<file path="config.mk">
export PLATFORM = asap7
export DESIGN_NAME = accu_serializer
export DESIGN_NICKNAME = d
export VERILOG_FILES = /design/src/rtl/accu_serializer.sv
export SDC_FILE = /design/constraint.sdc
export NUM_CORES = 1
export LEC_CHECK = 0
export BUFFER_PORTS_ARGS = -buffer_cell BUFx2_ASAP7_75t_R
export CAP_MARGIN = 20
export CORE_ASPECT_RATIO = 0.8
export CORE_MARGIN = 1.5
export CORE_UTILIZATION = 51
export CORNER = BC
export DETAILED_ROUTE_END_ITERATION = 10
export GPL_ROUTABILITY_DRIVEN = 0
export PLACE_DENSITY = 0.84
export SLEW_MARGIN = 20
export SYNTH_ARGS = -nofsm -noshare
export SYNTH_HDL_FRONTEND = slang
export SYNTH_SLANG_ARGS = --single-unit
</file>
<file path="constraint.sdc">
# times in ps, capacitances in fF
create_clock -name clk -period 276 [get_ports clk]
set_input_delay 27.6 -clock clk [delete_from_list [all_inputs] [get_ports clk]]
set_output_delay 27.6 -clock clk [all_outputs]
set_load 1 [all_outputs]
</file>
<file path="src/rtl/accu_serializer.sv">
// Serializes one GROUP-byte parallel word into LSB-first beats with last marker and group sum.
// Beat 0 is visible one edge after load; ready_in low holds the current beat, grp_ready reopens on the final beat.
module accu_serializer #(
  parameter int DATA_W = 8,
  parameter int GROUP  = 4,
  parameter int SUM_W  = 10,
  parameter int CNT_W  = 16
) (
  input  logic                    clk,
  input  logic                    rst,
  input  logic [GROUP*DATA_W-1:0] grp_in,
  input  logic                    grp_valid,
  output logic                    grp_ready,
  output logic [DATA_W-1:0]       data_out,
  output logic                    valid_out,
  input  logic                    ready_in,
  output logic                    last_out,
  output logic [SUM_W-1:0]        sum_out,
  output logic [CNT_W-1:0]        grp_count
);

  localparam int BEAT_W = (GROUP > 1) ? $clog2(GROUP) : 1;
  localparam logic [BEAT_W-1:0] LAST_BEAT = BEAT_W'(GROUP - 1);

  typedef enum logic {IDLE = 1'b0, SEND = 1'b1} state_t;

  state_t                    r_state;
  state_t                    w_state_nxt;
  logic [GROUP*DATA_W-1:0]   r_shift;
  logic [BEAT_W-1:0]         r_beat;
  logic [DATA_W-1:0]         r_data;
  logic                      r_last;
  logic [SUM_W-1:0]          r_sum;
  logic [CNT_W-1:0]          r_cnt;

  logic                      w_ready;
  logic                      w_consume;
  logic                      w_done;
  logic                      w_load;
  logic [SUM_W-1:0]          w_node [1:2*GROUP-1];

  // Heap-indexed adder tree: leaves at GROUP..2*GROUP-1, root at node 1.
  always_comb begin
    for (int i = 0; i < GROUP; i++) begin
      w_node[GROUP+i] = SUM_W'(grp_in[i*DATA_W +: DATA_W]);
    end
    for (int i = GROUP - 1; i >= 1; i--) begin
      w_node[i] = w_node[2*i] + w_node[2*i+1];
    end
  end

  always_comb begin
    w_state_nxt = r_state;
    w_ready     = 1'b0;
    w_consume   = 1'b0;
    w_done      = 1'b0;
    case (r_state)
      IDLE: begin
        w_ready = 1'b1;
        if (grp_valid) w_state_nxt = SEND;
      end
      SEND: begin
        w_consume = ready_in;
        w_done    = ready_in && (r_beat == LAST_BEAT);
        w_ready   = w_done;
        if (w_done && !grp_valid) w_state_nxt = IDLE;
      end
      default: w_state_nxt = IDLE;
    endcase
  end

  assign w_load = grp_valid && w_ready;

  always_ff @(posedge clk) begin
    if (rst) begin
      r_state <= IDLE;
      r_shift <= '0;
      r_beat  <= '0;
      r_data  <= '0;
      r_last  <= 1'b0;
      r_sum   <= '0;
      r_cnt   <= '0;
    end else begin
      r_state <= w_state_nxt;
      if (w_load) begin
        r_data  <= grp_in[DATA_W-1:0];
        r_shift <= grp_in >> DATA_W;
        r_beat  <= '0;
        r_last  <= 1'b0;
        r_sum   <= w_node[1];
      end else if (w_consume && !w_done) begin
        r_data  <= r_shift[DATA_W-1:0];
        r_shift <= r_shift >> DATA_W;
        r_beat  <= r_beat + 1'b1;
        r_last  <= (r_beat == LAST_BEAT - 1'b1);
      end else if (w_done) begin
        // Group drained with nothing queued: data_out keeps its last byte.
        r_last  <= 1'b0;
      end
      if (w_done) r_cnt <= r_cnt + 1'b1;
    end
  end

  assign grp_ready = w_ready;
  assign data_out  = r_data;
  assign valid_out = (r_state == SEND);
  assign last_out  = r_last;
  assign sum_out   = r_sum;
  assign grp_count = r_cnt;

endmodule

</file>
==> qor.yml, run 1 <==
setup_path:
  crit_path_max_fanout: 4
  crit_type: "primary input to flip-flop"
  cp.required_ps: 319
  critPathLaunchType: "primary input"
  path_cells: "BUFx2 -> FAx1 -> INVx1 -> FAx1 -> FAx1 -> INVx1 -> MAJx2 -> OA221x2 -> AOI211x1 -> XNOR2x2 -> AO22x1"
  cpPeakStageDelay_ps: 61
  end_kind: "flip-flop"
  cpMostUsedCell: "FAx1"
  critical_path_arrival_ps: 298
  crit_slowest_cell: "FAx1"
  r2r_slack_ps: 42
finish:
  syn_to_final_growth_pct: 20.6
  diodes: 0
  finalNetCount: 546
  drive_gt1_share_pct: 41.2
  fin_cells: 561
  fin_area_um2: 60.3
sta:
  period_minus_slack_ps: 255
  slew_headroom_pct: 64.8
  fin_skew_ps: 2.87
  finalHoldViolations: 0
  final-max-slew-violation-count: 0
  rsz0062_at_grt: "no"
  post-route-period-util_pct: 92.2
  tightest_slew_ps: 113
  fmax_mhz: 3930
  finalSetupViolCount: 0
synth:
  ys_seq_area_share_pct: 36.2
  syn-num-nets: 454
  synth-async-reset-ratio_pct: 0
  synth_cell_type_count: 32
  syn_inst: 402
  ys.flop_type: "DFFHQNx1"
  avgSynthCellArea_um2: 0.124
  syn_area_um2: 50.0
  ys_ff_latch: 62
  synth_warnings: 1
power:
  swShare_pct: 27.4
  p_switching_uw: 292
  p_per_area_nw_per_um2: 17600
  p_leak_nw: 38.0
  intPower_uw: 773
  p_clk_share_pct: 31.2
  max-vdd-ir-drop_mv: 8.74
  combPwrFrac_pct: 33.5
  power_frac_seq_pct: 35.4
drt:
  route.m3.wl_um: 509
  wl_m2_um: 387
  firstDrtPassIters: 4
  drc: 0
  avgRoutedWirePerCell_um: 1.91
  drtAntennaViolNets: 0
  via_per_inst: 6.83
  drt-total-wl_um: 1070
  dr_wl_m4_um: 133
  initialDrtViolationCount: 101
  vias: 3832
grt:
  grt_usage_pct: 8.06
  grt-ovfl-total: 0
  grt_max_degree: 36
  grt_pass1_vias: 3675
  grt_pass1_wl_um: 1730
cts:
  root_buffer: "BUFx4"
  cts_made_buffers: 9
  cts.path.max_buffers: 2
  post_cts_resize_count: 0
  cts.htree.levels: 3
  clk_latency_ps: 46
  clkTransAtPathRegs_ps: 16
  cts_sinks: 62
  cts_tree: "done"
worst_hold_path:
  min_path_type: "primary input to flip-flop"
placed_design:
  dp_cells: 538
  dp_hpwl_um: 793
  postPlaceCellArea_um2: 57.5
  io_buffers: 72
floorplan:
  die_h_um: 11.9
  die_area_um2: 167
  ios: 73
  design.core.area_um2: 95.2
  die_w_um: 14.1
  rows: 32
  initial_core_util_pct: 52.5
run:
  drv_cap: 0
run_status:
  run_status: "completed"
[layer usage]
| layer | vias to the layer above | share of wire [%] | GRT usage [%] |
|---|---|---|---|
| M1 | 1485 | - | - |
| M2 | 2037 | 36 | 17.1 |
| M3 | 263 | 47 | 16.2 |
| M4 | 47 | 12 | 3.75 |
| M5 | 0 | 3.9 | 2.24 |
| M6 | 0 | 0 | 0 |
| M7 | - | 0 | 0 |
[worst paths after layout]
kind / startpoint / to / cells after the start
worst max-delay path: grp_in[18] / sum_out[7]$_SDFFE_PP0P_ / 11
worst min-delay path: rst / valid_out$_SDFF_PP0_ / 3
worst max register to register: r_beat[0]$_SDFFE_PP0P_ / grp_count[15]$_SDFFE_PP0P_ / 6
worst min register to register: r_shift[18]$_SDFFE_PP0P_ / r_shift[18]$_SDFFE_PP0P_ / 2
[what timing repair did]
action / CTS / global route
hold endpoints to repair: 12 / 0
hold buffers: 9 / 0
setup buffers: 0 / 0
setup endpoints to repair: 0 / 0
[placed cells by master, fill, tap and decap left out, types with 5 or more instances in the layout]
cell type  instances
AO32x1            24
DFFHQNx1          62
AND3x1            28
AO21x1            25
BUFx4              9
OR3x1              7
OA211x2           16
AND2x2            18
FAx1              16
NAND2x1           18
OA21x2            19
BUFx3             22
NOR2x1             5
XNOR2x2           13
XOR2x2             5
BUFx2             82
AOI21x1            5
INVx1             86
[cells in the mapped netlist (7+ instances only)]
library cell  count  area (µm²)
BUFx2            22        1.60
FAx1             16        3.27
AO21x1           25        2.19
OA211x2          16        1.87
DFFHQNx1         62        18.1
AND3x1           28        2.45
AND2x2           18        1.57
INVx1            86        3.76
AO32x1           24        2.80
NAND2x1          18        1.57
XNOR2x2          13        2.08
OA21x2           19        1.94
OR3x1             7       0.612
[per-stage QoR]
| stage | util (%) | setup slack [ps] | total power [mW] | hold slack [ps] | setup TNS (ps) |
|---|---|---|---|---|---|
| floorplan | - | -14.7 | 0.654 | 32.8 | -39.5 |
| global placement | 60.4 | -28.6 | 0.735 | 43.1 | -112 |
| detailed placement | 60.4 | -28.5 | 0.739 | 43.3 | -112 |
| CTS | 63.4 | 21.3 | 1.07 | 4.31 | 0 |
| global route | 63.4 | 10.7 | 1.09 | 4.66 | 0 |
| finish | 63.4 | 21.4 | 1.06 | 5.77 | 0 |
[registers in the layout, summed over array words and instances (netlist names)]
name	count
data_out	8
grp_count	16
last_out	1
r_beat	2
r_shift	24
sum_out	10
valid_out	1
[cell type report]
| class | instances | area [µm²] |
|---|---|---|
| fillers | 498 | 34.8 |
| clock buffers | 13 | 2.10 |
| multi-input cells | 231 | 26.5 |
| well taps | 64 | 1.87 |
| repair buffers | 104 | 7.98 |
| flip-flops and latches | 62 | 18.1 |
| inverters | 86 | 3.76 |
| clock inverters | 1 | 0.0729 |
[power groups by stage]
stage | logic (mW) | registers (mW) | clock network [mW]
CTS | 0.357 | 0.377 | 0.333
global route | 0.372 | 0.377 | 0.343
global placement | 0.348 | 0.388 | 0
floorplan | 0.267 | 0.387 | 0
detailed placement | 0.351 | 0.388 | 0
finish | 0.356 | 0.376 | 0.332
[worst max-delay path, delay by kind of cell]
kind            cells  cell delay [ps]
compound gates      3               59
xor+xnor            1               29
buf+inv             3               38
fa+ha+maj           4              142
[kinds of logic after synthesis]
logic type,count (synthesis),share of synthesized area [%]
buffers and inverters,109,10.9
AO/OA/AOI/OAI,103,23.1
AND/OR/NAND/NOR,89,16.2
flip-flops,62,36.2
adder cells (fa/ha/maj),20,7.58
XOR/XNOR,19,6.12
No activity file was read; power rests on OpenSTA's default activity.
==> run 2, diff against run 1 <==
CORE_UTILIZATION = 55   (was 51)
PLACE_DENSITY = 0.86   (was 0.84)
RECOVER_POWER = 50   (was unset)
clock period = 330 ps   (was 276 ps; I/O delays follow)
==> run 2 against run 1 <==
  * Critical path type unchanged
  * Wire length shrank 5.9%
  * Sequential power shrank 16%
  * First-iteration DRC count grew 2.0%
  * Setup slack gained 25 ps
  * Power shrank 24%
  * Die area shrank 5.6%
  * Combinational power shrank 26%
==> qor.yml, run 2 (synthesized netlist as in run 1, its figures left out) <==
run_status:
  run_status: "completed"  # unchanged
cts:
  post_cts_resize_count: 0  # unchanged
  clkTransAtPathRegs_ps: 16  # about the same
  cts_tree: "done"  # unchanged
  cts.path.max_buffers: 2  # unchanged
  clk_latency_ps: 46  # about the same
  cts.htree.levels: 3  # unchanged
  cts_setup_buffers: 0  # unchanged
  cts_sinks: 62  # unchanged
  cts_made_buffers: 9  # unchanged
  root_buffer: "BUFx4"  # unchanged
sta:
  fin_skew_ps: 2.30  # was 2.87 ps
  slew_headroom_pct: 46.7  # was 64.8%
  fmax_mhz: 3520
  rsz0062_at_grt: "no"  # unchanged
  final-max-slew-violation-count: 0  # unchanged
  period_minus_slack_ps: 284
  holdWs_ps: 2.66  # was 5.77 ps
  finalHoldViolations: 0  # unchanged
  post-route-period-util_pct: 86.0
  finalSetupViolCount: 0  # unchanged
  final.setup.tns_ps: 0  # unchanged
  tightest_slew_ps: 170  # was 113 ps
finish:
  finalNetCount: 520  # was 546
  diodes: 0  # unchanged
  largest_reg_flops: 24  # unchanged
  final_cell_mix: "86 x INVx1, 74 x BUFx2, 62 x DFFHQNx1"  # was 86 x INVx1, 82 x BUFx2, 62 x DFFHQNx1
  syn_to_final_growth_pct: 15.1  # was 20.6%
  drive_gt1_share_pct: 38.1  # was 41.2%
  registers.top_by_ff_count: "r_shift"  # unchanged
  finish.utilization_pct: 64.7  # was 63.4%
  final_common_cell: "INVx1"  # unchanged
power:
  p_per_area_nw_per_um2: 14000  # was 17600 nW/µm²
  p_leak_nw: 35.8  # was 38.0 nW
  max-vdd-ir-drop_mv: 6.67  # was 8.74 mV
floorplan:
  design.core.area_um2: 89.0  # was 95.2 µm²
  initial_core_util_pct: 56.2  # was 52.5%
  ios: 73  # unchanged
  die_h_um: 11.5  # was 11.9 µm
  rows: 31  # was 32
  die_w_um: 13.7  # was 14.1 µm
  die_area_um2: 157  # was 167 µm²
setup_path:
  r2r_slack_ps: 96  # was 42 ps
  crit_type: "primary input to flip-flop"  # unchanged
  end_kind: "flip-flop"  # unchanged
  critical_path_arrival_ps: 326  # was 298 ps
  rr_startpoint: "r_beat[1]$_SDFFE_PP0P_"  # was r_beat[0]$_SDFFE_PP0P_
  cp.required_ps: 372  # was 319 ps
  crit_path_max_fanout: 3  # was 4
  reg2reg_to: "grp_count[15]$_SDFFE_PP0P_"  # unchanged
  reg2regPathDepth: 6  # unchanged
  critPathLaunchType: "primary input"  # unchanged
drt:
  initialDrtViolationCount: 103  # was 101
  via_per_inst: 7.02  # was 6.83
  avgRoutedWirePerCell_um: 1.89  # was 1.91 µm
  drc: 0  # unchanged
  vias: 3747  # was 3832
  drtAntennaViolNets: 0  # unchanged
  firstDrtPassIters: 3  # was 4
  drt-total-wl_um: 1010  # was 1070 µm
worst_hold_path:
  holdPathEnd: "r_shift[23]$_SDFFE_PP0P_"  # was valid_out$_SDFF_PP0_
  min_from: "grp_in[31]"  # was rst
  min_path_type: "primary input to flip-flop"  # unchanged
  hold_depth: 2  # was 3
grt:
  grt_pass1_vias: 3523  # was 3675
  grt-ovfl-total: 0  # unchanged
  grt_pass1_wl_um: 1650  # was 1730 µm
  grt_usage_pct: 8.02  # was 8.06%
  grt_max_degree: 36  # unchanged
placed_design:
  io_buffers: 72  # unchanged
  dp_hpwl_um: 757  # was 793 µm
run:
  drv_cap: 0  # unchanged
==> run 2: how the worst max path moves through the flow <==
stage	start	end	slack [ps]	cells after the start
final	grp_in[10]	sum_out[7]$_SDFFE_PP0P_	46	11
after global routing	grp_in[2]	sum_out[7]$_SDFFE_PP0P_	40	11
after CTS	grp_in[10]	sum_out[7]$_SDFFE_PP0P_	47	11
after detailed placement	grp_in[10]	sum_out[7]$_SDFFE_PP0P_	-4	11
after global placement	grp_in[2]	sum_out[7]$_SDFFE_PP0P_	-1	11
after floorplan	grp_in[2]	sum_out[7]$_SDFFE_PP0P_	32	10
==> run 2: where the power goes <==
part / leakage [nW] / internal (mW) / total, mW / switching (mW)
Clock: 1.41 / 0.123 / 0.228 / 0.105
Sequential: 10.1 / 0.308 / 0.315 / 0.00696
Combinational: 24.2 / 0.143 / 0.265 / 0.122
==> run 2: final cells by class <==
type                            instances  area, µm²
Inverter                               86       3.76
Clock inverter                          2      0.146
Timing Repair Buffer                   78       5.74
Multi-Input combinational cell        231       26.4
Clock buffer                           13       1.62
Fill cell                             479       31.5
Sequential cell                        62       18.1
Tap cell                               62       1.81
==> run 2: worst max-delay path, cell delays in order <==
cell and delay [ps]:
BUFx2 14, FAx1 31, INVx1 13, FAx1 69
FAx1 39, INVx1 12, MAJx2 24, OA221x2 24
AOI211x1 17, XNOR2x2 29, AO22x1 18
==> run 2: layer usage <==
layer	vias up	track usage, %	wire length [µm]
M7	-	0	0
M6	0	0	0
M5	0	2.10	34
M4	44	4.05	138
M3	280	15.5	475
M2	1988	17.6	361
M1	1435	-	-
==> run 2: through the flow <==
stage	cells	total power [mW]	instance area, µm²	setup slack (ps)
detailed placement	518	0.589	55.8	-4.49
global route	534	0.830	57.6	39.9
finish	534	0.808	57.6	46.2
global placement	518	0.586	55.8	-1.50
CTS	534	0.810	57.6	47.3
floorplan	402	0.547	50.0	31.8
==> run 2: timing repair <==
item,4_1_cts,5_1_grt
hold buffers,1,0
endpoints found under the setup margin,0,0
hold endpoints to repair,2,0
